--- src/rtl/fp16_pkg.sv ---
// Shared field constants, types and operand classification for the FP16 datapath.
package fp16_pkg;

  localparam int unsigned EXP_W  = 5;
  localparam int unsigned FRAC_W = 10;
  localparam int          BIAS   = 15;

  localparam logic [15:0] QNAN    = 16'h7E00;
  localparam logic [15:0] POS_INF = 16'h7C00;

  typedef struct packed {
    logic              sign;
    logic [EXP_W-1:0]  exp;
    logic [FRAC_W-1:0] frac;
  } fp16_t;

  typedef enum logic [2:0] {ClsZero, ClsSub, ClsNorm, ClsInf, ClsNan} fp_class_e;

  function automatic fp_class_e classify(input fp16_t v);
    fp_class_e c;
    if (v.exp == '1) begin
      if (v.frac == '0) c = ClsInf;
      else              c = ClsNan;
    end else if (v.exp == '0) begin
      if (v.frac == '0) c = ClsZero;
      else              c = ClsSub;
    end else begin
      c = ClsNorm;
    end
    return c;
  endfunction

endpackage

--- src/rtl/fp16_lzc.sv ---
// 10-bit leading-zero counter; an all-zero input reports 10.
module fp16_lzc (
  input  logic [9:0] val_i,
  output logic [3:0] cnt_o
);

  // Scanning upward leaves the count of the highest set bit.
  always_comb begin
    cnt_o = 4'd10;
    for (int i = 0; i < 10; i++) begin
      if (val_i[i]) cnt_o = 4'(9 - i);
    end
  end

endmodule

--- src/rtl/fp16_mult.sv ---
// Pipelined FP16 multiplier (RNE) with ranks: operands, product, rounded result.
// Define FP16_MULT_SUBNORMAL_EN for gradual underflow; otherwise subnormals flush to zero.
module fp16_mult
  import fp16_pkg::*;
#(
  parameter int unsigned LATENCY = 2
) (
  input  logic        clk,
  input  logic        rst,
  input  logic        in_valid,
  input  logic [15:0] a,
  input  logic [15:0] b,
  output logic        out_valid,
  output logic [15:0] out,
  output logic [3:0]  flags
);

  if (LATENCY != 2) begin : g_latency_check
    $error("fp16_mult supports LATENCY == 2 only");
  end

  logic  v0_q;
  fp16_t a_q, b_q;

  always_ff @(posedge clk or posedge rst) begin
    if (rst) begin
      v0_q <= 1'b0;
      a_q  <= '0;
      b_q  <= '0;
    end else begin
      v0_q <= in_valid;
      if (in_valid) begin
        a_q <= a;
        b_q <= b;
      end
    end
  end

  fp_class_e         cls_a, cls_b;
  logic [10:0]       ma, mb;
  logic signed [6:0] ea, eb;

`ifdef FP16_MULT_SUBNORMAL_EN
  logic [3:0] lz_a, lz_b;

  fp16_lzc u_lzc_a (.val_i(a_q.frac), .cnt_o(lz_a));
  fp16_lzc u_lzc_b (.val_i(b_q.frac), .cnt_o(lz_b));

  always_comb begin
    cls_a = classify(a_q);
    cls_b = classify(b_q);
    ma    = {1'b1, a_q.frac};
    mb    = {1'b1, b_q.frac};
    ea    = $signed({2'b00, a_q.exp});
    eb    = $signed({2'b00, b_q.exp});
    // Moving the leading one into the hidden position gives 1.f x 2^(-lz) in biased terms.
    if (cls_a == ClsSub) begin
      ma = {1'b0, a_q.frac} << (lz_a + 4'd1);
      ea = -$signed({3'b000, lz_a});
    end
    if (cls_b == ClsSub) begin
      mb = {1'b0, b_q.frac} << (lz_b + 4'd1);
      eb = -$signed({3'b000, lz_b});
    end
  end
`else
  always_comb begin
    cls_a = classify(a_q);
    cls_b = classify(b_q);
    if (cls_a == ClsSub) cls_a = ClsZero;
    if (cls_b == ClsSub) cls_b = ClsZero;
    ma = {1'b1, a_q.frac};
    mb = {1'b1, b_q.frac};
    ea = $signed({2'b00, a_q.exp});
    eb = $signed({2'b00, b_q.exp});
  end
`endif

  logic              sign_s1;
  logic signed [6:0] es_s1;
  logic [21:0]       prod_s1;
  logic              spec_hit;
  logic [15:0]       spec_out;
  logic [3:0]        spec_flags;

  assign sign_s1 = a_q.sign ^ b_q.sign;
  assign es_s1   = ea + eb - 7'(BIAS);
  assign prod_s1 = 22'(ma) * 22'(mb);

  always_comb begin
    spec_hit   = 1'b1;
    spec_out   = QNAN;
    spec_flags = 4'b0000;
    if (cls_a == ClsNan || cls_b == ClsNan) begin
      // Only a signalling NaN (quiet bit clear) raises invalid.
      spec_flags[3] = (cls_a == ClsNan && !a_q.frac[9]) || (cls_b == ClsNan && !b_q.frac[9]);
    end else if ((cls_a == ClsInf && cls_b == ClsZero) || (cls_a == ClsZero && cls_b == ClsInf)) begin
      spec_flags = 4'b1000;
    end else if (cls_a == ClsInf || cls_b == ClsInf) begin
      spec_out = POS_INF | {sign_s1, 15'b0};
    end else if (cls_a == ClsZero || cls_b == ClsZero) begin
      spec_out = {sign_s1, 15'b0};
    end else begin
      spec_hit = 1'b0;
    end
  end

  logic              v1_q, sign_q, spec_hit_q;
  logic signed [6:0] es_q;
  logic [21:0]       prod_q;
  logic [15:0]       spec_out_q;
  logic [3:0]        spec_flags_q;

  always_ff @(posedge clk or posedge rst) begin
    if (rst) begin
      v1_q         <= 1'b0;
      sign_q       <= 1'b0;
      es_q         <= '0;
      prod_q       <= '0;
      spec_hit_q   <= 1'b0;
      spec_out_q   <= '0;
      spec_flags_q <= '0;
    end else begin
      v1_q <= v0_q;
      if (v0_q) begin
        sign_q       <= sign_s1;
        es_q         <= es_s1;
        prod_q       <= prod_s1;
        spec_hit_q   <= spec_hit;
        spec_out_q   <= spec_out;
        spec_flags_q <= spec_flags;
      end
    end
  end

  logic [21:0]       norm, aligned;
  logic signed [6:0] exp_n;
  logic              tiny, sticky_x, g, r, s, inexact, rnd_up;
  logic [11:0]       mant_r;
  logic [5:0]        base;
  logic [16:0]       mag;
  logic [15:0]       res;
  logic [3:0]        res_flags;
`ifdef FP16_MULT_SUBNORMAL_EN
  logic [6:0]        sh;
`endif

  always_comb begin
    norm     = prod_q[21] ? prod_q : {prod_q[20:0], 1'b0};
    exp_n    = es_q + $signed({6'b0, prod_q[21]});
    tiny     = (exp_n < 7'sd1);
    aligned  = norm;
    sticky_x = 1'b0;
`ifdef FP16_MULT_SUBNORMAL_EN
    sh = 7'd1 - $unsigned(exp_n);
    if (tiny) begin
      if (sh >= 7'd22) begin
        aligned  = '0;
        sticky_x = |norm;
      end else begin
        aligned  = norm >> sh;
        sticky_x = |(norm & ~({22{1'b1}} << sh));
      end
    end
`endif
    g       = aligned[10];
    r       = aligned[9];
    s       = (|aligned[8:0]) | sticky_x;
    inexact = g | r | s;
    rnd_up  = g & (r | s | aligned[11]);
    mant_r  = {1'b0, aligned[21:11]} + {11'b0, rnd_up};
    // Adding the hidden bit onto (exp-1) lets a rounding carry bump the exponent for free.
    base      = tiny ? 6'd0 : 6'($unsigned(exp_n - 7'sd1));
    mag       = {1'b0, base, 10'b0} + {5'b0, mant_r};
    res       = {sign_q, mag[14:0]};
    res_flags = {3'b000, inexact};
    if (mag >= 17'h07C00) begin
      res       = POS_INF | {sign_q, 15'b0};
      res_flags = 4'b0101;
    end else if (tiny) begin
`ifdef FP16_MULT_SUBNORMAL_EN
      res_flags = {2'b00, inexact, inexact};
`else
      res       = {sign_q, 15'b0};
      res_flags = 4'b0011;
`endif
    end
    if (spec_hit_q) begin
      res       = spec_out_q;
      res_flags = spec_flags_q;
    end
  end

  logic        out_valid_q;
  logic [15:0] out_q;
  logic [3:0]  flags_q;

  always_ff @(posedge clk or posedge rst) begin
    if (rst) begin
      out_valid_q <= 1'b0;
      out_q       <= '0;
      flags_q     <= '0;
    end else begin
      out_valid_q <= v1_q;
      if (v1_q) begin
        out_q   <= res;
        flags_q <= res_flags;
      end
    end
  end

  assign out_valid = out_valid_q;
  assign out       = out_q;
  assign flags     = flags_q;

endmodule

--- config.mk ---
export PLATFORM = asap7
export DESIGN_NAME = fp16_mult
export DESIGN_NICKNAME = d
export VERILOG_FILES = /design/src/rtl/fp16_pkg.sv /design/src/rtl/fp16_lzc.sv /design/src/rtl/fp16_mult.sv
export SDC_FILE = /design/constraint.sdc
export NUM_CORES = 1
export LEC_CHECK = 0
export ABC_AREA = 1
export BUFFER_PORTS_ARGS = -buffer_cell BUFx2_ASAP7_75t_R
export CAP_MARGIN = 0
export CORE_UTILIZATION = 52
export CORNER = WC
export DETAILED_ROUTE_END_ITERATION = 7
export PLACE_DENSITY = 0.72
export SETUP_SLACK_MARGIN = 15.0
export SLEW_MARGIN = 5
export SYNTH_ARGS = -nofsm -noshare
export SYNTH_HDL_FRONTEND = slang
export SYNTH_SLANG_ARGS = --single-unit
--- constraint.sdc ---
# times in ps, capacitances in fF
create_clock -name clk -period 3030 [get_ports clk]
set_input_delay 0 -clock clk [delete_from_list [all_inputs] [get_ports clk]]
set_output_delay 0 -clock clk [all_outputs]
set_load 5 [all_outputs]
# ---- Word level (Yosys, flattened, before mapping)
# Cells that the tools add are included.
dict set report word_totals {
  reg_bits 106
  out_inout_bits 21
  in_bits 35
  elab_cells 87
}
dict set report classes {
  eq_ne 8
  mux 29
  n_lt_le_gt_ge 2
  addsub 6
  n_reduce_logical 18
  bitwise 6
  multipliers 1
}
# operator count
set op_table {}
lappend op_table {{16-bit 2-to-1 mux} 5}
lappend op_table {{15-bit 2-to-1 mux} 2}
lappend op_table {{3-bit 2-to-1 mux} 10}
lappend op_table {{11-bit by 11-bit multiplier with 22-bit output} 1}
lappend op_table {{22-bit 2-to-1 mux} 1}
lappend op_table {{10-bit zero test} 2}
lappend op_table {{16-bit by 12-bit adder with 17-bit output} 1}
lappend op_table {{17-bit by 15-bit >= comparator with 1-bit output, second input constant} 1}
lappend op_table {{11-bit by 1-bit adder with 12-bit output} 1}
lappend op_table {{5-bit equality test, second input constant} 2}
lappend op_table {{5-bit zero test} 2}
lappend op_table {{9-bit OR reduction} 1}
lappend op_table {{4-bit 2-to-1 mux} 2}
lappend op_table {{7-bit by 2-bit adder with 7-bit output} 1}
lappend op_table {{7-bit by 2-bit < comparator with 1-bit output, second input constant} 1}
lappend op_table {{1-bit 2-to-1 mux} 7}
lappend op_table {{6-bit by 4-bit subtractor with 7-bit output, second input constant} 1}
lappend op_table {{5-bit by 5-bit adder with 6-bit output} 1}
lappend op_table {{3-bit by 1-bit equality test with 1-bit output, second input constant} 2}
lappend op_table {{3-bit by 2-bit equality test with 1-bit output, second input constant} 2}
lappend op_table {{3-bit equality test, second input constant} 2}
lappend op_table {{3-bit zero test} 2}
lappend op_table {{6-bit 2-to-1 mux} 1}
lappend op_table {{6-bit by 2-bit subtractor with 6-bit output, second input constant} 1}
lappend op_table {{7 further kinds} 18}

# ---- Depth between registers and ports, before layout
# Gate-level depths: netlist of run 1.
dict set report logic_depth {
  word_depth 12
  mapped_depth 25
  mapped_depth_nobuf 24
}

# ---- Least setup slack after synthesis of run 1
# OpenSTA, ideal clock, no wires.
dict set report synth_path {
  path_kind {reg-to-reg}
  from {register a_q[2] in the netlist's numbering}
  to {register prod_q[19]}
  required_ps 2991.7
  path_buffers 1
  setup_time_ps 38.3
  synth_period_minus_slack_ps 1131.8
  arrival_ps 1093.5
  slack_ps 1898.2
  path_stages_with_launch 20
  path_cell_list {DFFASRHQNx1 BUFx2 INVx1 NAND2x1 FAx1 FAx1 INVx1 FAx1 FAx1 FAx1 XOR2x2 NAND2x1 OR3x1 OAI21x1 AOI21x1 OAI21x1 AOI21x1 MAJx2 XOR2x2 OAI21x1}
}
dict set report synth_via {
  elab_chain_len 1
}
# item line_no
set synth_lines {}
lappend synth_lines {{from (decl)} fp16_mult.sv:23} ;# fp16_t a_q, b_q;
lappend synth_lines {{from (signal assigned)} fp16_mult.sv:28} ;# a_q <= '0;
lappend synth_lines {{from (signal assigned)} fp16_mult.sv:33} ;# a_q <= a;
lappend synth_lines {{11-bit by 11-bit multiplier with 22-bit output} fp16_mult.sv:88} ;# assign prod_s1 = 22'(ma) * 22'(mb);
lappend synth_lines {{to (signal assigned)} fp16_mult.sv:128} ;# prod_q <= prod_s1;
lappend synth_lines {{to (decl)} fp16_mult.sv:110} ;# logic [21:0] prod_q;
# Every way passes these cells.
# A chain may end at the register's enable or synchronous reset.

# ---- Worst setup path after layout of run 1
dict set report layout_path {
  from {register b_q[8] in the netlist's numbering}
  to {register prod_q[19]}
}
dict set report layout_via {
  elab_chain_len 1
}
# item line_no
set layout_lines {}
lappend layout_lines {{from (decl)} fp16_mult.sv:23}
lappend layout_lines {{from (signal assigned)} fp16_mult.sv:29} ;# b_q <= '0;
lappend layout_lines {{from (signal assigned)} fp16_mult.sv:34} ;# b_q <= b;
lappend layout_lines {{11-bit by 11-bit multiplier with 22-bit output} fp16_mult.sv:88}
# Every way passes these cells.

==> flow_summary_export.csv, run 1 <==
group,metric,value,unit
sta,timing_hold_violations_final,0,
sta,slew_viol_final,0,
placed_design,gp_congestion,0.535,
cells_and_area,fillers,1326,
worst_setup_path,reg2reg_depth,18,
power,power_frac_clock,7.0,%
clock_network,cts_tree,"built",
power,irDropWorstVdd,0.746,mV
worst_setup_path,reg2reg_setup_slack,1757,ps
worst_setup_path,max_stage_delay,184,ps
die,chipWidth,17.9,µm
min_path,worst_hold_path_type,"input port to asynchronous set/reset pin",
worst_setup_path,start_kind,"register",
global_routing,grt_max_degree,68,
worst_setup_path,slowest_stage,"DFFASRHQNx1",
power,swShare,46.2,%
detailed_routing,wl_per_cell,1.54,µm
worst_setup_path,cp.arrival,1332,ps
placed_design,hpwl,1670,µm
synthesis,async_flop_share,100,%
global_routing,gr-total-overflow,0,
synthesis,synth_cell_types,40,
worst_setup_path,crit_buf_inv,2,
die,fp.dieArea,320,µm²
worst_setup_path,required,3089,ps
die,io_pins,56,
synthesis,avgSynthCellArea,0.124,µm²
sta,slew_headroom,25.3,%
synthesis,yosys_register_bits,90,
power,netSwitchingPower,104,µW
clock_network,h-tree-depth,3,
detailed_routing,drc_errors,0,
worst_setup_path,cp_max_fo,13,
die,initial_core_util,53.0,%
worst_setup_path,r2r-end,"prod_q[19]$_DFFE_PP0P_",
cells_and_area,diodes,0,
placed_design,portBuffers,55,
cells_and_area,multiInputGateArea,84.5,µm²
synthesis,netlist_area,131,µm²
outcome,status,"finished clean",
die,die_h,17.9,µm
job,cap_violations,0,
detailed_routing,routed_wirelength,2170,µm
clock_network,post_cts_resized,0,
worst_setup_path,r2r-start,"b_q[8]$_DFFE_PP0P_",
die,row_count,58,
detailed_routing,drt-initial-drc-count,158,
cells_and_area,area_growth,13.9,%
sta,worstMarginPinSlew,239,ps
power,finalPower,224,µW
sta,skew,8.66,ps
global_routing,grt_pass1_wl,3730,µm
worst_setup_path,path_delay_family,"adder cells",
clock_network,clockRootBuffer,"BUFx4",
clock_network,cts_buffer_depth,2,
cells_and_area,drive_gt1_share,29.6,%
sta,period_share,42.0,%
worst_setup_path,setup.worst_path.class,"register to register",
worst_setup_path,cp_common_cell,"FAx1",
synthesis,ys.flop_type,"DFFASRHQNx1",
sta,rsz0062_at_grt,"no",
power,p_int,119,µW
detailed_routing,via_per_inst,6.10,
detailed_routing,antenna_left,0,
clock_network,cts_buffers,9,
detailed_routing,m3_wirelength,1120,µm
power,leakage,1.38,µW
worst_setup_path,crit_path_end_kind,"register",
detailed_routing,dr.pass1.iters,5,
power,powerDensity,1500,mW/mm²
sta,fmax,786,MHz
sta,fin_setup_tns,0,ps
power,p_seq_share,18.3,%
detailed_routing,vias,8591,
sta,period_needed,1273,ps
detailed_routing,wl_m2,837,µm
worst_setup_path,worstPathCellList,"INVx1, NAND2x1, FAx1, FAx1, INVx1, FAx1, FAx1, FAx1, XOR2x2, NAND2x1, OR3x1, OAI21x1, AOI21x1, OAI21x1, AOI21x1, MAJx2, XOR2x2, OAI21x1",
global_routing,grt_pass1_vias,8203,
clock_network,clkSinkCount,90,
power,combPwrFrac,74.6,%
sta,setup_viol,0,
synthesis,ys_seq_area_share,26.0,%
synthesis,synth_cells,1055,
die,core,248,µm²
clock_network,clkTransAtPathRegs,43,ps
clock_network,insertion_delay,98,ps
synthesis,yosys_warnings,1,
detailed_routing,wl_m4,172,µm
cells_and_area,seq_area,34.1,µm²
global_routing,grtUsageTotal,8.58,%
cells_and_area,nets,1402,
cell type report:
cell class	count	area share, %
multi-input cells	717	56.5
flip-flops and latches	90	22.8
repair buffers	178	8.69
inverters	201	5.99
tie cells	90	2.63
well taps	116	2.26
clock buffers	13	0.897
clock inverters	3	0.185
layout by cell type (no fill, tap or decap), types with 7 or more instances in the layout:
cell	netlist	final
AO21x1	77	77
NOR2x2	8	8
DFFASRHQNx1	90	90
OR3x1	7	7
TIEHIx1	1	90
FAx1	80	80
BUFx2	42	180
NOR2x1	183	183
AND4x1	8	8
INVx1	196	194
AOI21x1	42	42
OR2x2	9	9
OAI21x1	48	48
XOR2x2	63	63
OA21x2	17	17
NAND2x1	48	48
XNOR2x2	18	18
AND3x1	10	10
BUFx4	0	9
AND2x2	49	49
power by group through the flow:
stage	Sequential, µW	Clock (µW)	Combinational (µW)
floorplan	39.1	0	156
global placement	41.8	0	165
detailed placement	41.9	0	166
CTS	41.2	16.1	168
global route	41.7	16.8	177
finish	41.1	15.8	168
layer usage:
metal / GRT usage, % / vias up
M1: - / 3434
M2: 20.4 / 4739
M3: 18.0 / 380
M4: 2.09 / 36
M5: 1.31 / 2
M6: 0 / 0
M7: 0 / -
per-stage QoR:
step | util (%) | area, µm² | std cells | hold slack (ps) | setup WS (ps)
after floorplan | - | 135 | 1144 | -18.9 | 1898
after detailed placement | 56.3 | 140 | 1278 | 35.1 | 1765
after CTS | 60.2 | 149 | 1403 | 0.0522 | 1759
final | 60.3 | 150 | 1408 | 1.79 | 1757
after global placement | 56.3 | 140 | 1278 | 34.8 | 1778
after global routing | 60.3 | 150 | 1408 | 0.192 | 1694
worst register-to-register path: stages, from the launching register on:
cell         delay [ps]
DFFASRHQNx1         184
INVx1                73
NAND2x1              45
FAx1                105
FAx1                 86
INVx1                33
FAx1                107
FAx1                122
FAx1                123
XOR2x2               80
NAND2x1              21
OR3x1                45
OAI21x1              26
AOI21x1              29
OAI21x1              35
AOI21x1              20
MAJx2                43
XOR2x2               42
OAI21x1              17
registers in the layout, summed over array words and instances (netlist names):
register,flops
es_q,7
v0_q,1
prod_q,22
spec_hit_q,1
a_q,16
out_valid,1
spec_flags_q,1
b_q,16
sign_q,1
flags,4
v1_q,1
spec_out_q,3
out,16
timing repair:
action | 4_1_cts | 5_1_grt
endpoints found under the hold margin | 99 | 5
setup buffers | 0 | 0
setup endpoints to repair | 0 | 0
hold buffers | 109 | 5
how the worst max path moves through the flow:
| stage | endpoint | slack (ps) | from | cells after the start |
|---|---|---|---|---|
| floorplan | prod_q[19]$_DFFE_PP0P_ | 1898 | a_q[2]$_DFFE_PP0P_ | 19 |
| global placement | prod_q[19]$_DFFE_PP0P_ | 1778 | b_q[8]$_DFFE_PP0P_ | 18 |
| detailed placement | prod_q[19]$_DFFE_PP0P_ | 1765 | b_q[8]$_DFFE_PP0P_ | 18 |
| CTS | prod_q[19]$_DFFE_PP0P_ | 1759 | b_q[8]$_DFFE_PP0P_ | 18 |
| global route | prod_q[19]$_DFFE_PP0P_ | 1694 | b_q[8]$_DFFE_PP0P_ | 18 |
| finish | prod_q[19]$_DFFE_PP0P_ | 1757 | b_q[8]$_DFFE_PP0P_ | 18 |
cell families after synthesis:
logic type	after synthesis	share of synthesized area (%)
other	1	0.0333
and+or+nand+nor	345	24.7
adders and majority gates	84	12.8
AOI/OAI and AO/OA	206	16.8
buffers and inverters	247	9.63
DFF	90	26.0
xor gates and xnor gates	82	10.0
synthesized netlist by cell type, types with 7 or more instances:
master | n | area [µm²]
BUFx2 | 42 | 3.06
XNOR2x2 | 18 | 2.89
XOR2x2 | 63 | 10.1
NAND2x1 | 48 | 4.20
OA21x2 | 17 | 1.74
FAx1 | 80 | 16.3
INVx1 | 196 | 8.57
OR2x2 | 9 | 0.787
AND4x1 | 8 | 0.816
OAI21x1 | 48 | 5.60
NOR2x2 | 8 | 1.17
DFFASRHQNx1 | 90 | 34.1
AOI21x1 | 42 | 4.90
AND3x1 | 10 | 0.875
OR3x1 | 7 | 0.612
AO21x1 | 77 | 6.74
AND2x2 | 49 | 4.29
NOR2x1 | 183 | 16.0
Power figures use the tool's default switching activity.
==> inputs of run 2 (changes only) <==
clock period = 1260 ps   (was 3030 ps; I/O delays follow)
==> flow_summary_export.csv, run 2 (synthesis gave the netlist of run 1 again) <==
group,metric,value,unit
global_routing,grtUsageTotal,8.86,%
cells_and_area,diodes,0,
clock_network,post_cts_resized,0,
global_routing,grt_max_degree,68,
min_path,worst_hold_path_type,"input port to asynchronous set/reset pin",
clock_network,cts_buffers,9,
cells_and_area,largest-register,"prod_q",
worst_setup_path,start_kind,"register",
detailed_routing,wl_per_cell,1.55,µm
sta,skew,6.80,ps
detailed_routing,drt-initial-drc-count,191,
worst_setup_path,path_delay_family,"adder cells",
worst_setup_path,required,1321,ps
worst_setup_path,slowest_stage,"DFFASRHQNx1",
power,finalPower,544,µW
outcome,status,"finished clean",
global_routing,gr-total-overflow,0,
global_routing,grt_pass1_wl,3860,µm
global_routing,grt_pass1_vias,8315,
sta,slew_viol_final,0,
clock_network,cts_buffer_depth,2,
die,initial_core_util,53.0,%
die,core,248,µm²
worst_setup_path,max_stage_delay,159,ps
die,fp.dieArea,320,µm²
sta,period_needed,1171,ps
sta,fin_setup_tns,0,ps
clock_network,clkSinkCount,90,
sta,worstMarginPinSlew,255,ps
detailed_routing,routed_wirelength,2210,µm
placed_design,portBuffers,55,
cells_and_area,area_growth,15.1,%
power,p_seq_share,17.9,%
worst_setup_path,setup.worst_path.class,"register to register",
power,powerDensity,3600,mW/mm²
sta,rsz0062_at_grt,"no",
clock_network,clockRootBuffer,"BUFx4",
power,swShare,45.7,%
die,chipWidth,17.9,µm
cells_and_area,multiInputGateArea,84.5,µm²
cells_and_area,fillers,1289,
worst_setup_path,cp_max_fo,9,
power,power_frac_clock,7.8,%
power,leakage,1.41,µW
power,netSwitchingPower,249,µW
cells_and_area,nets,1419,
placed_design,gp_congestion,0.547,
power,p_int,294,µW
die,io_pins,56,
detailed_routing,via_per_inst,6.15,
worst_setup_path,cp.arrival,1232,ps
detailed_routing,antenna_left,0,
worst_setup_path,reg2reg_setup_slack,89,ps
clock_network,h-tree-depth,3,
placed_design,hpwl,1790,µm
detailed_routing,dr.pass1.iters,4,
job,cap_violations,0,
cells_and_area,layout_commonest_cell,"INVx1",
worst_setup_path,crit_buf_inv,2,
die,row_count,58,
worst_setup_path,cp_common_cell,"FAx1",
sta,timing_hold_violations_final,0,
sta,setup_viol,0,
worst_setup_path,crit_path_end_kind,"register",
clock_network,clkTransAtPathRegs,39,ps
sta,slew_headroom,20.2,%
clock_network,cts_tree,"built",
worst_setup_path,worstPathCellList,"NOR2x1, FAx1, INVx1, FAx1, INVx1, FAx1, FAx1, FAx1, XOR2x2, NAND2x1, OR3x1, OAI21x1, AOI21x1, OAI21x1, AOI21x1, MAJx2, XOR2x2, OAI21x1",
cells_and_area,final_cell_mix,"194 x INVx1, 193 x BUFx2, 183 x NOR2x1, 90 x DFFASRHQNx1, 90 x TIEHIx1",
cells_and_area,seq_area,34.1,µm²
cells_and_area,drive_gt1_share,30.5,%
detailed_routing,vias,8767,
die,die_h,17.9,µm
power,irDropWorstVdd,1.84,mV
detailed_routing,drc_errors,0,
sta,fmax,854,MHz
sta,period_share,93.0,%
clock_network,insertion_delay,96,ps
cells_and_area,largest_reg_flops,22,
power,combPwrFrac,74.3,%
-- run 2: cell types whose count changed in the layout (fill, tap and decap cells not counted), sizes merged --
cell,change
BUF,+18
INV,-1
-- run 2: final cells by class --
class	instances	share of cell area, %
well taps	116	2.24
tie cells	90	2.60
clock buffers	14	1.14
multi-input cells	717	55.9
repair buffers	195	9.49
inverters	201	5.92
clock inverters	2	0.135
flip-flops and latches	90	22.6
-- run 2: final timing paths --
check,start,to,depth (start not counted)
max in group asynchronous,rst,out[8]$_DFFE_PP0P_,5
max reg2reg,b_q[3]$_DFFE_PP0P_,prod_q[19]$_DFFE_PP0P_,18
min,rst,b_q[13]$_DFFE_PP0P_,4
min in group clk,b[5],b_q[5]$_DFFE_PP0P_,5
min reg2reg,prod_q[1]$_DFFE_PP0P_,prod_q[1]$_DFFE_PP0P_,1
max,b_q[3]$_DFFE_PP0P_,prod_q[19]$_DFFE_PP0P_,18
-- run 2: layer usage --
| metal | global-route usage [%] | wire (µm) | up-vias |
|---|---|---|---|
| M2 | 20.9 | 813 | 4894 |
| M4 | 1.87 | 183 | 30 |
| M5 | 1.28 | 30 | 0 |
| M3 | 19.0 | 1180 | 378 |
| M6 | 0 | 0 | 0 |
| M1 | - | - | 3465 |
| M7 | 0 | 0 | - |
-- run 2: tightest hold or removal path: stages --
cell and delay [ps]:
BUFx2 23, BUFx2 26, BUFx2 30, INVx4 79
-- run 2: per-stage QoR --
step	util, %	worst slack (ps)	hold slack [ps]	instances	instance area (µm²)
6_report	61.0	88.7	3.06	1425	151
5_1_grt	61.0	23.4	0.204	1425	151
4_1_cts	60.5	68.7	0.603	1410	150
3_5_place_dp	56.8	75.3	35.0	1294	141
3_3_place_gp	56.8	95.5	34.8	1294	141
2_1_floorplan	-	128	-18.9	1144	135
-- run 2: power groups by stage --
stage	registers (µW)	logic (µW)	clock network [µW]
final	97.5	404	42.4
after global routing	98.9	429	45.1
after CTS	97.8	406	43.0
after detailed placement	99.5	401	0
after global placement	99.2	397	0
after floorplan	93.7	374	0
-- run 2: repair_timing --
item,CTS,global route
setup buffers,0,4
setup endpoints to repair,0,1
hold buffers,100,11
hold endpoints to repair,99,11
==> inputs of run 3 (changes only) <==
ABC_AREA = unset   (was 1)
CORE_UTILIZATION = 33   (was 52)
PLACE_DENSITY = unset   (was 0.72)
==> flow_summary_export.csv, run 3 <==
group,metric,value,unit
worst_setup_path,max_stage_delay,110,ps
synthesis,yosys_register_bits,90,
worst_setup_path,path_delay_family,"adder cells",
die,initial_core_util,33.3,%
die,io_pins,56,
detailed_routing,vias,8667,
sta,setup_viol,0,
global_routing,grt_pass1_vias,8148,
global_routing,gr-total-overflow,0,
clock_network,clkSinkCount,90,
synthesis,synth.most_common_cell,"INVx1",
worst_setup_path,cp_common_cell,"FAx1",
synthesis,synth_cell_types,43,
worst_setup_path,cp.arrival,1290,ps
sta,rsz0062_at_grt,"no",
synthesis,ys_seq_area_share,27.0,%
cells_and_area,diodes,0,
clock_network,clkTransAtPathRegs,49,ps
cells_and_area,final_cell_area,150,µm²
die,core,380,µm²
detailed_routing,antenna_left,0,
detailed_routing,routed_wirelength,2340,µm
cells_and_area,drive_gt1_share,41.2,%
sta,fmax,837,MHz
detailed_routing,wl_per_cell,1.65,µm
detailed_routing,drt-initial-drc-count,196,
worst_setup_path,reg2reg_setup_slack,65,ps
job,cap_violations,0,
clock_network,insertion_delay,102,ps
synthesis,synth.area.top_cells,"DFFASRHQNx1 27%, FAx1 13%, NOR2x1 7.5%",
detailed_routing,drc_errors,0,
synthesis,ys.flop_type,"DFFASRHQNx1",
min_path,worst_hold_path_type,"input port to register",
cells_and_area,largest_reg_flops,22,
die,chipWidth,21.6,µm
placed_design,hpwl,1840,µm
worst_setup_path,required,1355,ps
clock_network,h-tree-depth,3,
die,fp.dieArea,466,µm²
sta,hold_ws,7.99,ps
clock_network,cts_tree,"built",
synthesis,synth_common_cells,"160 x INVx1, 108 x NOR2x1, 90 x DFFASRHQNx1, 80 x FAx1, 68 x NAND2x1",
outcome,status,"finished clean",
detailed_routing,dr.pass1.iters,4,
synthesis,avgSynthCellArea,0.129,µm²
global_routing,grt_max_degree,62,
placed_design,gp_congestion,0.572,
cells_and_area,area_growth,18.9,%
global_routing,grt_pass1_wl,3890,µm
placed_design,placed_cell_area,137,µm²
clock_network,cts_buffers,9,
sta,worstMarginPinSlew,240,ps
sta,skew,9.97,ps
worst_setup_path,start_kind,"register",
cells_and_area,largest-register,"prod_q",
worst_setup_path,cp_max_fo,11,
detailed_routing,via_per_inst,6.13,
sta,period_share,94.9,%
worst_setup_path,worstPathCellList,"BUFx3, OR2x2, FAx1, FAx1, INVx1, FAx1, FAx1, FAx1, BUFx3, AOI22x1, AO32x1, AO21x1, OA211x2, OR3x1, AO221x1, AO21x1, OA222x2",
worst_setup_path,slowest_stage,"FAx1",
sta,period_needed,1195,ps
sta,slew_viol_final,0,
worst_setup_path,crit_path_end_kind,"register",
cells_and_area,final_cell_mix,"224 x BUFx2, 157 x INVx1, 108 x NOR2x1, 90 x DFFASRHQNx1, 90 x TIEHIx1",
synthesis,yosys_warnings,1,
worst_setup_path,setup.worst_path.class,"register to register",
synthesis,netlist_area,127,µm²
sta,timing_hold_violations_final,0,
clock_network,clockRootBuffer,"BUFx4",
synthesis,synth_cells,982,
die,die_h,21.6,µm
synthesis,synth_top_cell_by_area,"DFFASRHQNx1",
synthesis,async_flop_share,100,%
sta,slew_headroom,24.9,%
cells_and_area,layout_commonest_cell,"BUFx2",
placed_design,portBuffers,55,
synthesis,synth_top_area_share,27.0,%
die,row_count,72,
cells_and_area,nets,1381,
global_routing,grtUsageTotal,6.36,%
clock_network,cts_buffer_depth,2,
worst_setup_path,crit_buf_inv,3,
run 3: cell count changes after synthesis, moves of 32 or more:
| cell | before | now |
|---|---|---|
| NOR2x1 | 183 | 108 |
| OA21x2 | 17 | 60 |
| OAI21x1 | 48 | 9 |
| XNOR2x2 | 18 | 56 |
| AO21x1 | 77 | 41 |
| INVx1 | 196 | 160 |
| XOR2x2 | 63 | 31 |
run 3: final timing paths:
kind / start / cells past startpoint / end
worst max-delay path: a_q[2]$_DFFE_PP0P_ / 17 / prod_q[21]$_DFFE_PP0P_
worst min-delay path: a[13] / 5 / a_q[13]$_DFFE_PP0P_
worst max register to register: a_q[2]$_DFFE_PP0P_ / 17 / prod_q[21]$_DFFE_PP0P_
worst min register to register: out[12]$_DFFE_PP0P_ / 1 / out[12]$_DFFE_PP0P_
max in group asynchronous: rst / 6 / spec_hit_q$_DFFE_PP0P_
min in group asynchronous: rst / 5 / es_q[3]$_DFFE_PP0P_
run 3: per-stage QoR:
step	worst slack [ps]	TNS (ps)	utilization (%)	instances
final	64.6	0	39.6	1414
after global routing	17.3	0	39.6	1414
after CTS	23.1	0	39.1	1394
after detailed placement	-4.68	-4.68	36.1	1251
after global placement	17.5	0	36.1	1251
after floorplan	52.7	0	-	1071
run 3: cell families (layout without fill, tap and decap cells):
group | after synthesis | in the layout | synth area share (%)
other | 1 | 90 | 0.0346
buffers and inverters | 215 | 414 | 8.82
XOR/XNOR | 89 | 89 | 11.3
AO/OA/AOI/OAI | 182 | 182 | 16.3
AND/OR/NAND/NOR | 315 | 315 | 22.6
adder cells (fa/ha/maj) | 90 | 90 | 13.9
flip-flops | 90 | 90 | 27.0
run 3: tightest hold or removal path, delay by kind of cell:
family	cells	cell delay [ps]
compound gates	1	34
buf+inv	4	101
run 3: layout make-up:
type | count | area [µm²]
sequential | 90 | 34.1
multi-input combinational | 676 | 81.2
fill | 1867 | 230
timing repair buffer | 239 | 17.8
inverter | 160 | 7.09
tie | 90 | 3.94
clock buffer | 10 | 1.12
tap | 144 | 4.20
clock inverter | 5 | 0.962
run 3: metal layers:
layer	GRT usage (%)	vias to the layer above	wire [µm]
M7	0	-	0
M6	0	0	0
M5	1.04	0	34
M4	1.54	34	159
M3	12.4	315	1140
M2	16.0	4902	1010
M1	-	3416	-
run 3: timing repair:
| item | CTS | global route |
|---|---|---|
| setup buffers | 4 | 16 |
| resized for setup | 0 | 1 |
| hold buffers | 124 | 4 |
| gates cloned | 0 | 0 |
| setup endpoints to repair | 4 | 5 |
| endpoints found under the hold margin | 95 | 4 |
| pin swaps | 3 | 8 |
Power of run 3 is left out: the tool's default activity adds up to more than one toggle a clock period on the data nets, which glitch-free logic cannot reach.
